**src/rtl/mem_stage.sv**
```systemverilog
// mem_stage
// ---------
// Memory stage of the five-stage ARM pipeline. The ALU result coming out of
// execute is used as the byte address into a word-addressed data memory, and
// Rm is used as the store data. Every load or store takes WAIT_CYCLES cycles
// in the BUSY state. While an access is pending, freeze stalls IF, ID and EX.
// When the access completes, its results land in the MEM/WB register.
//
// Parameters:
//   DEPTH        data memory size in 32-bit words
//   BASE_ADDR    byte address that maps to word 0
//   WAIT_CYCLES  access latency in cycles (1..15)
//
// Ports:
//   clk, rst          clock and synchronous active-high reset
//   wb_en_in          instruction writes the register file
//   mem_R_en          load request
//   mem_W_en          store request
//   alu_result        byte address for loads/stores, result otherwise
//   val_rm            store data
//   dest_in           destination register
//   freeze            stall toward IF/ID/EX
//   wb_en_out         registered write enable toward WB
//   mem_R_en_out      registered load flag (selects mem_result_out in WB)
//   alu_result_out    registered ALU result
//   mem_result_out    registered load data
//   dest_out          registered destination register
//   align_err         one-cycle misalignment pulse (only with the macro)
//
// Optional feature:
//   MEM_ALIGN_CHECK_EN  when this macro is defined, a misaligned request
//                       still runs through the full FSM timing, but no
//                       store is written and the load data is 0. The
//                       align_err pulse is raised for that request.

module mem_stage #(
   parameter int DEPTH       = 64,
   parameter int BASE_ADDR   = 1024,
   parameter int WAIT_CYCLES = 2
) (
   input  logic        clk,
   input  logic        rst,
   input  logic        wb_en_in,
   input  logic        mem_R_en,
   input  logic        mem_W_en,
   input  logic [31:0] alu_result,
   input  logic [31:0] val_rm,
   input  logic [3:0]  dest_in,
   output logic        freeze,
   output logic        wb_en_out,
   output logic        mem_R_en_out,
   output logic [31:0] alu_result_out,
   output logic [31:0] mem_result_out,
   output logic [3:0]  dest_out
`ifdef MEM_ALIGN_CHECK_EN
   ,
   output logic        align_err
`endif
);

   localparam int          AW        = (DEPTH > 1) ? $clog2(DEPTH) : 1;
   localparam logic [3:0]  WAIT_INIT = 4'(WAIT_CYCLES);

   typedef enum logic [1:0] {IDLE, BUSY, DONE} state_t;

   state_t      state;
   logic [3:0]  cnt;
   logic [31:0] read_reg;
   logic [31:0] index;
   logic        req;
   logic        in_range;
   logic        access_ok;
   logic        commit;

   logic [31:0] mem [DEPTH];

   assign req      = mem_R_en | mem_W_en;
   assign index    = (alu_result - 32'(BASE_ADDR)) >> 2;
   assign in_range = index < 32'(DEPTH);

`ifdef MEM_ALIGN_CHECK_EN
   logic misaligned;
   assign misaligned = alu_result[1:0] != 2'b00;
   assign access_ok  = in_range && !misaligned;
`else
   assign access_ok  = in_range;
`endif

   // The access takes effect on the edge that leaves BUSY with cnt == 1.
   assign commit = (state == BUSY) && (cnt == 4'd1);

   // The stall is raised combinationally as soon as a request shows up in IDLE.
   // This stops the upstream stages on the same edge that starts the access.
   always_comb begin
      freeze = 1'b0;
      if (state == BUSY || (state == IDLE && req))
         freeze = 1'b1;
   end

   // The data memory is not reset. Reset does block the write, though, so an
   // aborted store never reaches the array. A store has priority over a load
   // when both request bits are set.
   always_ff @(posedge clk) begin
      if (!rst && commit && mem_W_en && access_ok)
         mem[index[AW-1:0]] <= val_rm;
   end

   // Access FSM: IDLE -> BUSY (counts down) -> DONE (single unstalled cycle).
   // The load result is captured into read_reg at the commit edge, so DONE
   // can hand it to the WB register while the inputs are still the same request.
   always_ff @(posedge clk) begin
      if (rst) begin
         state    <= IDLE;
         cnt      <= 4'd0;
         read_reg <= 32'd0;
      end else begin
         case (state)
            IDLE: begin
               if (req) begin
                  cnt   <= WAIT_INIT;
                  state <= BUSY;
               end
            end
            BUSY: begin
               cnt <= cnt - 4'd1;
               if (commit) begin
                  read_reg <= (mem_R_en && !mem_W_en && access_ok) ?
                              mem[index[AW-1:0]] : 32'd0;
                  state    <= DONE;
               end
            end
            DONE: begin
               state <= IDLE;
            end
            default: begin
               state <= IDLE;
            end
         endcase
      end
   end

   // MEM/WB register. While frozen, a bubble is injected by clearing the two
   // control bits, and the data fields hold their values. When not frozen,
   // every field loads from the inputs. The load data is only meaningful in DONE.
   always_ff @(posedge clk) begin
      if (rst) begin
         wb_en_out      <= 1'b0;
         mem_R_en_out   <= 1'b0;
         alu_result_out <= 32'd0;
         mem_result_out <= 32'd0;
         dest_out       <= 4'd0;
      end else if (freeze) begin
         wb_en_out      <= 1'b0;
         mem_R_en_out   <= 1'b0;
      end else begin
         wb_en_out      <= wb_en_in;
         mem_R_en_out   <= mem_R_en;
         alu_result_out <= alu_result;
         mem_result_out <= (state == DONE) ? read_reg : 32'd0;
         dest_out       <= dest_in;
      end
   end

`ifdef MEM_ALIGN_CHECK_EN
   // The pulse lines up with the DONE-cycle WB capture of the offending request.
   always_ff @(posedge clk) begin
      if (rst)
         align_err <= 1'b0;
      else
         align_err <= (state == DONE) && req && misaligned;
   end
`endif

endmodule

```
**config.mk**
```make
export PLATFORM = ihp-sg13g2
export DESIGN_NAME = mem_stage
export DESIGN_NICKNAME = d
export VERILOG_FILES = /design/src/rtl/mem_stage.sv
export SDC_FILE = /design/constraint.sdc
export NUM_CORES = 2
export LEC_CHECK = 0
export ABC_CLOCK_PERIOD_IN_PS = 1800
export BUFFER_PORTS_ARGS = -buffer_cell sg13g2_buf_4
export CAP_MARGIN = 20
export CORE_ASPECT_RATIO = 0.6
export CORE_MARGIN = 35
export CORE_UTILIZATION = 45
export CTS_BUF_LIST = sg13g2_buf_4 sg13g2_buf_8 sg13g2_buf_16
export DETAILED_ROUTE_END_ITERATION = 6
export PLACE_DENSITY = 0.74
export SETUP_SLACK_MARGIN = 0.3
export SLEW_MARGIN = 5
export SYNTH_ARGS = -nofsm -noshare
export SYNTH_HDL_FRONTEND = slang
export SYNTH_SLANG_ARGS = --single-unit
```
**constraint.sdc**
```tcl
create_clock -name clk -period 1.8 [get_ports clk]
set_clock_uncertainty 0.05 [all_clocks]
set_input_delay 0 -clock clk [delete_from_list [all_inputs] [get_ports clk]]
set_output_delay 0 -clock clk [all_outputs]
set_load 0.05 [all_outputs]
```
**ihp-sg13g2_excerpts/config.mk**
```make
# Some lines of ihp-sg13g2/config.mk
# A value set with ?= is a default, which the design's own settings replace.
export DONT_USE_CELLS += \
sg13g2_lgcp_1 \
sg13g2_sighold \
sg13g2_slgcp_1 \
sg13g2_dfrbp_2
export IO_PLACER_V ?= Metal2
export IO_PLACER_H ?= Metal3
export MIN_ROUTING_LAYER    ?= Metal2
export MAX_ROUTING_LAYER    ?= Metal5
```
**ihp-sg13g2_excerpts/tech.lef**
```lef
# Some lines of ihp-sg13g2/lef/sg13g2_tech.lef
LAYER Metal2
  TYPE ROUTING ;
  DIRECTION VERTICAL ;
  PITCH 0.48 ;
  WIDTH 0.20 ;
END Metal2
LAYER Metal3
  TYPE ROUTING ;
  DIRECTION HORIZONTAL ;
  PITCH 0.42 ;
  WIDTH 0.20 ;
END Metal3
LAYER Metal4
  TYPE ROUTING ;
  DIRECTION VERTICAL ;
  PITCH 0.48 ;
  WIDTH 0.20 ;
END Metal4
LAYER Metal5
  TYPE ROUTING ;
  DIRECTION HORIZONTAL ;
  PITCH 0.42 ;
  WIDTH 0.20 ;
END Metal5
# Some lines of ihp-sg13g2/lef/sg13g2_stdcell.lef
SITE CoreSite
  CLASS CORE ;
  SIZE 0.48 BY 3.78 ;
END CoreSite
```
**ihp-sg13g2_excerpts/setRC.tcl**
```tcl
# Some lines of ihp-sg13g2/setRC.tcl
# Resistance in kohm and capacitance in pF, per um of wire. Final timing uses extracted values instead.
set_layer_rc -layer Metal2 -resistance 2.53519E-03 -capacitance 1.69121E-04
set_layer_rc -layer Metal3 -resistance 1.54329E-03 -capacitance 1.82832E-04
set_layer_rc -layer Metal4 -resistance 6.31424E-04 -capacitance 1.66454E-04
set_layer_rc -layer Metal5 -resistance 6.84051E-04 -capacitance 8.57431E-05
set_wire_rc -signal -resistance 2.07259E-03 -capacitance 1.73072E-04
set_wire_rc -clock -resistance 2.48603E-03 -capacitance 1.44812E-04
```
**ihp-sg13g2_excerpts/cells.lib**
```liberty
/* An excerpt, not the whole library; the values are those that the flow read. It holds, for a
   selection of cell families, the type with the most instances after synthesis. It also covers part
   of the worst setup path after synthesis. Some of that path's arcs have their delay table, with
   only the index points near the path's slews and loads. Where several tables fit an arc's edges,
   the slowest sets its delay; tables that set no delay on this path are left out. Everything else
   is left out. */
/* ihp-sg13g2/lib/sg13g2_stdcell_typ_1p20V_25C.lib */
library (sg13g2_stdcell_typ_1p20V_25C) {
  delay_model : table_lookup;
  capacitive_load_unit (1,pf);
  leakage_power_unit : "1pW";
  time_unit : "1ns";
  voltage_unit : "1V";
  input_threshold_pct_fall : 50;
  input_threshold_pct_rise : 50;
  nom_temperature : 25;
  nom_voltage : 1.2;
  output_threshold_pct_fall : 50;
  output_threshold_pct_rise : 50;
  slew_lower_threshold_pct_fall : 20;
  slew_lower_threshold_pct_rise : 20;
  slew_upper_threshold_pct_fall : 80;
  slew_upper_threshold_pct_rise : 80;
  operating_conditions (sg13g2_stdcell_typ_1p20V_25C) {
    process : 1;
    temperature : 25;
    voltage : 1.2;
  }
  lu_table_template (TIMING_DELAY_7x7ds1) {
    variable_1 : input_net_transition;
    variable_2 : total_output_net_capacitance;
  }
  cell (sg13g2_a22oi_1) {
    area : 10.8486;
    cell_leakage_power : 138.865;
    pin (Y) {
      direction : "output";
      function : "!((A1*A2)+(B1*B2))";
    }
    pin (A1) {
      direction : "input";
      capacitance : 0.00310361;
    }
    pin (A2) {
      direction : "input";
      capacitance : 0.00309569;
    }
    pin (B1) {
      direction : "input";
      capacitance : 0.00303787;
    }
    pin (B2) {
      direction : "input";
      capacitance : 0.00301539;
    }
  }
  cell (sg13g2_buf_1) {
    area : 7.2576;
    cell_leakage_power : 110.317;
    pin (X) {
      direction : "output";
      function : "A";
    }
    pin (A) {
      direction : "input";
      capacitance : 0.00226339;
    }
  }
  cell (sg13g2_buf_8) {
    area : 23.5872;
    pin (X) {
      direction : "output";
      function : "A";
      timing () {
        related_pin : "A";
        timing_sense : positive_unate;
        timing_type : combinational;
        cell_fall (TIMING_DELAY_7x7ds1) {
          index_1 ("0.0186, 0.0966");
          index_2 ("0.001, 0.1872");
          values ( \
            "0.0630408, 0.128584", \
            "0.100198, 0.166951" \
          );
        }
      }
    }
    pin (A) {
      direction : "input";
      capacitance : 0.00856578;
    }
  }
  cell (sg13g2_dfrbpq_1) {
    area : 48.9888;
    cell_leakage_power : 510.516;
    pin (Q) {
      direction : "output";
      function : "IQ";
      timing () {
        related_pin : "CLK";
        timing_sense : non_unate;
        timing_type : rising_edge;
        cell_rise (TIMING_DELAY_7x7ds1) {
          index_1 ("0.0186, 0.0966");
          index_2 ("0.001, 0.0234, 0.039");
          values ( \
            "0.156312, 0.221556, 0.264872", \
            "0.193883, 0.259702, 0.303134" \
          );
        }
      }
    }
    pin (CLK) {
      direction : "input";
      capacitance : 0.00276968;
    }
    pin (D) {
      direction : "input";
      capacitance : 0.00141962;
    }
    pin (RESET_B) {
      direction : "input";
      capacitance : 0.00508666;
    }
    ff (IQ,IQN) {
      clear : "RESET_B'";
      clocked_on : "CLK";
      next_state : "D";
    }
  }
  cell (sg13g2_mux2_1) {
    area : 18.144;
    cell_leakage_power : 246.339;
    pin (X) {
      direction : "output";
      function : "(!S*A0)+(S*A1)";
      timing () {
        related_pin : "S";
        timing_sense : negative_unate;
        timing_type : combinational;
        when : "(A0 * !A1)";
        cell_rise (TIMING_DELAY_7x7ds1) {
          index_1 ("0.0186, 0.0966");
          index_2 ("0.001, 0.0234");
          values ( \
            "0.115562, 0.184804", \
            "0.148863, 0.218209" \
          );
        }
      }
    }
    pin (A0) {
      direction : "input";
      capacitance : 0.00278055;
    }
    pin (A1) {
      direction : "input";
      capacitance : 0.00288461;
    }
    pin (S) {
      direction : "input";
      capacitance : 0.00505031;
    }
  }
  cell (sg13g2_nand2_2) {
    area : 10.8864;
    pin (Y) {
      direction : "output";
      function : "!(A*B)";
      timing () {
        related_pin : "B";
        timing_sense : negative_unate;
        timing_type : combinational;
        cell_fall (TIMING_DELAY_7x7ds1) {
          index_1 ("0.0186, 0.0966, 0.174");
          index_2 ("0.001, 0.0468, 0.078");
          values ( \
            "0.0335398, 0.133185, 0.199677", \
            "0.0573555, 0.170153, 0.237361", \
            "0.0707263, 0.201703, 0.271956" \
          );
        }
      }
    }
    pin (A) {
      direction : "input";
      capacitance : 0.00559162;
    }
    pin (B) {
      direction : "input";
      capacitance : 0.00571313;
    }
  }
  cell (sg13g2_nor2b_2) {
    area : 12.7008;
    pin (Y) {
      direction : "output";
      function : "!(A+!B_N)";
      timing () {
        related_pin : "B_N";
        timing_sense : positive_unate;
        timing_type : combinational;
        cell_rise (TIMING_DELAY_7x7ds1) {
          index_1 ("0.0186, 0.0966");
          index_2 ("0.001, 0.0468");
          values ( \
            "0.0785573, 0.213982", \
            "0.116584, 0.252127" \
          );
        }
      }
    }
    pin (A) {
      direction : "input";
      capacitance : 0.00567165;
    }
    pin (B_N) {
      direction : "input";
      capacitance : 0.00268047;
    }
  }
  cell (sg13g2_or4_1) {
    area : 14.5152;
    pin (X) {
      direction : "output";
      function : "(A+B+C+D)";
      timing () {
        related_pin : "D";
        timing_sense : positive_unate;
        timing_type : combinational;
        cell_fall (TIMING_DELAY_7x7ds1) {
          index_1 ("0.0186, 0.0966");
          index_2 ("0.001, 0.0234");
          values ( \
            "0.140717, 0.227439", \
            "0.166576, 0.253652" \
          );
        }
      }
    }
    pin (A) {
      direction : "input";
      capacitance : 0.00258785;
    }
    pin (B) {
      direction : "input";
      capacitance : 0.00249715;
    }
    pin (C) {
      direction : "input";
      capacitance : 0.00246439;
    }
    pin (D) {
      direction : "input";
      capacitance : 0.00238229;
    }
  }
}
```
; ---- Cells and area after synthesis, for the excerpt's cell types
[synth_cells_by_type]
columns = cell, n, area_um2
row1 = mux2_1, 2426, 44017.3
row2 = dfrbpq_1, 2156, 105619.9
row3 = buf_1, 353, 2561.9
row4 = a22oi_1, 321, 3482.4
row5 = buf_8, 126, 2972.0
row6 = nand2_2, 30, 326.6
row7 = or4_1, 2, 29.0
row8 = nor2b_2, 2, 25.4
row9 = types not in the excerpt (27), 2099, 28409.9
row10 = all cells, 7515, 187444.4

; ---- Slew, load and delay along the worst setup path after synthesis
; No wires, ideal clock.
[synth_launch]
path_type = register -> register
launch_clk_at_ns = 0.0000
[synth_arcs]
columns = cell, arc, edges, in_slew_ns, fanout, output_load_pF, arc_delay_ns, out_arrival_ns
row1 = dfrbpq_1, CLK->Q, rise->rise, 0.0000, 1, 0.0173, 0.1948, 0.1948
row2 = buf_16, A->X, rise->rise, 0.0798, 6, 0.0179, 0.0889, 0.2838
row3 = nor2b_2, B_N->Y, rise->rise, 0.0214, 1, 0.0087, 0.1027, 0.3865
row4 = buf_8, A->X, rise->rise, 0.0550, 7, 0.0205, 0.0812, 0.4677
row5 = nand4_1, B->Y, rise->fall, 0.0254, 2, 0.0051, 0.1061, 0.5738
row6 = or4_1, D->X, fall->fall, 0.0955, 1, 0.0036, 0.1761, 0.7499
row7 = buf_4, A->X, fall->fall, 0.0439, 2, 0.0224, 0.0895, 0.8394
row8 = buf_16, A->X, fall->fall, 0.0327, 10, 0.0509, 0.0788, 0.9182
row9 = nor4_2, C->Y, fall->rise, 0.0259, 1, 0.0087, 0.1400, 1.0582
row10 = buf_8, A->X, rise->rise, 0.1417, 7, 0.0401, 0.1238, 1.1820
row11 = nand2_2, B->Y, rise->fall, 0.0385, 1, 0.0084, 0.0563, 1.2383
row12 = buf_8, A->X, fall->fall, 0.0438, 5, 0.0603, 0.0960, 1.3343
row13 = buf_16, A->X, fall->fall, 0.0385, 10, 0.0500, 0.0814, 1.4156
row14 = mux2_1, S->X, fall->rise, 0.0259, 1, 0.0014, 0.1200, 1.5356
[synth_capture]
arrival_ns = 1.5356
required_time_ns = 1.6322
setup_slack_ns = 0.0966

==> impl_metrics.json <==
{
  "cp-start-kind": "primary input",
  "ys_warn_count": 1,
  "seqPwrFrac_pct": 55.2,
  "overflow": 0,
  "drv_fanout": 2,
  "firstDrtPassIters": 5,
  "dr_wl_metal3_um": 278000,
  "antenna_found_initial": 1,
  "cpPeakStageDelay_ns": 0.48,
  "endpoint_kind": "register",
  "final_area_um2": 242000,
  "syn_area_um2": 187000,
  "hold_ws_ns": 0.156,
  "finalSetupViolCount": 452,
  "p_sw_mw": 19.3,
  "cts_max_level": 6,
  "ys_ff_latch": 2156,
  "synthCells": 7515,
  "power_frac_comb_pct": 4.3,
  "finalCritPeriodShare_pct": 114,
  "tightest_slew_ns": 0.606,
  "start_util_pct": 45.5,
  "final_antenna_net_count": 0,
  "wire_per_inst_um": 47.7,
  "worst-path-buf-inv": 7,
  "pin_count": 144,
  "internal_power_mw": 98.5,
  "row_count": 131,
  "synth_cell_types": 35,
  "stdcell_count": 11324,
  "wl_metal2_um": 230000,
  "violations": "fanout limit, setup timing",
  "grt_pass1_wl_um": 738000,
  "cp_max_fo": 8,
  "grt_usage_pct": 12.9,
  "core_um2": 412000,
  "die_width_um": 903,
  "vias": 73492,
  "root_buffer": "buf_16",
  "drt_wl_total_um": 540000,
  "layout_common_cells": "mux2_1, tiehi, dfrbpq_1, buf_1, buf_16",
  "drive_gt1_share_pct": 15.7,
  "placed_cells": 10718,
  "setup_ws_ns": -0.251,
  "syn_to_final_growth_pct": 28.9,
  "hold_class": "in2reg",
  "drc": 0,
  "largest_reg_flops": 2048,
  "cp_data_required_time_ns": 2.07,
  "avgViaCountPerCell": 6.49,
  "die_height_um": 570,
  "cap_violations": 0,
  "seq_area_frac_synth_pct": 56.3,
  "die-area_um2": 515000,
  "clkPwrFrac_pct": 40.5,
  "synth.avg_cell_area_um2": 24.9,
  "rsz0062_at_grt": "yes",
  "fmax_mhz": 488,
  "slowest_stage": "nand4_1",
  "final_common_cell": "mux2_1",
  "portBuffers": 143,
  "cpMostUsedCell": "buf_8",
  "clk_latency_ns": 0.45,
  "clock_path_buffers": 4,
  "numCtsBuffers": 343,
  "powerDensity_nw_per_um2": 487,
  "grt_pass1_vias": 76874,
  "cts.sinks": 2156,
  "p_leak_nw": 12900,
  "dpl.hpwl_um": 417000,
  "min_period_ns": 2.05,
  "hold_viol_final": 0,
  "status": "finished, violations left",
  "cp.arrival_ns": 2.32,
  "report.final.slew_viol_count": 0,
  "n_fill_cell": 18911,
  "dpl_cell_area_um2": 217000,
  "clk_pin_slew_ns": 0.02,
  "grt_max_degree": 9,
  "num_tap_cells": 0,
  "fin_nets": 11337,
  "path_cells": "buf_4 > buf_8 > buf_1 > nor2b_1 > buf_2 > buf_2 > buf_8 > a22oi_1 > o21ai_1 > o21ai_1 > buf_8 > nand4_1 > a21o_1",
  "ir_worst_vdd_mv": 15.3,
  "wl_metal4_um": 24200,
  "cts_tree": "done",
  "drt-initial-drc-count": 5027,
  "relSlewSlack_pct": 75.8,
  "cp_top_family": "buffers and inverters",
  "p_total_mw": 118,
  "worstSetupPathType": "in2reg",
  "swShare_pct": 16.4,
  "place_ws_ns": -0.527,
  "gp_routability_congestion": 0.550,
  "synth_top_flop_cell": "dfrbpq_1"
}
-- worst paths after layout --
check	depth (start not counted)	from	slack, ns	endpoint
hold / removal	3	val_rm[10]	0.16	mem[38][10]
hold reg to reg	2	alu_result_out[13]	0.25	alu_result_out[13]
setup reg to reg	10	cnt[3]	-0.07	mem[22][8]
setup / recovery	13	alu_result[4]	-0.25	read_reg[20]
-- kinds of logic after synthesis --
family,after synthesis,synth area share (%)
muxes,2561,26.2
DFF,2156,56.3
AOI/OAI and AO/OA,1052,6.16
buffers and inverters,936,7.32
and+or+nand+nor,809,3.94
other,1,0.00387
-- power by group through the flow --
stage                     combinational (mW)  clock [mW]  sequential [mW]
final                                   5.07        47.7             65.0
after global routing                    5.28        49.0             65.0
after CTS                               4.77        47.2             65.0
after detailed placement                4.60           0             65.5
after global placement                  4.55           0             65.5
after floorplan                         2.32           0             65.6
-- layer usage --
metal / GRT usage [%] / part of all wire [%] / vias to the layer above
Metal1: - / - / 34646
Metal2: 25.7 / 43 / 35632
Metal3: 24.7 / 51 / 2973
Metal4: 0.610 / 4.5 / 241
Metal5: 0.550 / 1.5 / -
-- through the flow --
stage | util (%) | setup TNS [ns]
floorplan | - | 0
global placement | 52.6 | -116.59
detailed placement | 52.7 | -204.81
CTS | 58.1 | -3.65
global route | 58.6 | -126.22
finish | 58.6 | -10.09
-- worst min-delay path: cells and delay by family --
kind,cells,cell delay [ns]
multiplexers,1,0.12
buffers and inverters,2,0.49
-- synth_stat cells, drive strengths merged (11+ instances only) --
cell,number,share of area [%]
mux2,2426,23
dfrbpq,2156,56
buf,904,7.2
a22oi,321,1.9
o21ai,282,1.4
nand2,234,0.96
a221oi,222,1.7
a21oi,167,0.81
nor2,143,0.56
mux4,135,2.7
nand2b,90,0.44
and2,83,0.40
a21o,60,0.41
nand3,43,0.21
and4,40,0.31
nor2b,33,0.16
inv,32,0.093
nand3b,29,0.20
nor3,29,0.15
nor4,23,0.17
and3,22,0.15
nand4,16,0.093
or2,11,0.053
or3,11,0.075
-- final cells by class --
| class | count | area [µm²] | share of cell area, % |
|---|---|---|---|
| Timing Repair Buffer | 2153 | 34000 | 14.1 |
| Sequential cell | 2156 | 106000 | 43.7 |
| Inverter | 32 | 185 | 0.0766 |
| Antenna cell | 11 | 59.9 | 0.0248 |
| Clock buffer | 393 | 17800 | 7.38 |
| Multi-Input combinational cell | 4422 | 68200 | 28.2 |
| Tie cell | 2156 | 15600 | 6.48 |
| Clock inverter | 1 | 10.9 | 0.00451 |
-- repair_timing --
item	in CTS	in global routing
setup buffers	57	42
endpoints found under the setup margin	2083	2096
endpoints found under the hold margin	1075	0
pin swaps	9	11
hold buffers	102	0
gates resized for setup	199	108
Power figures use the tool's default switching activity.
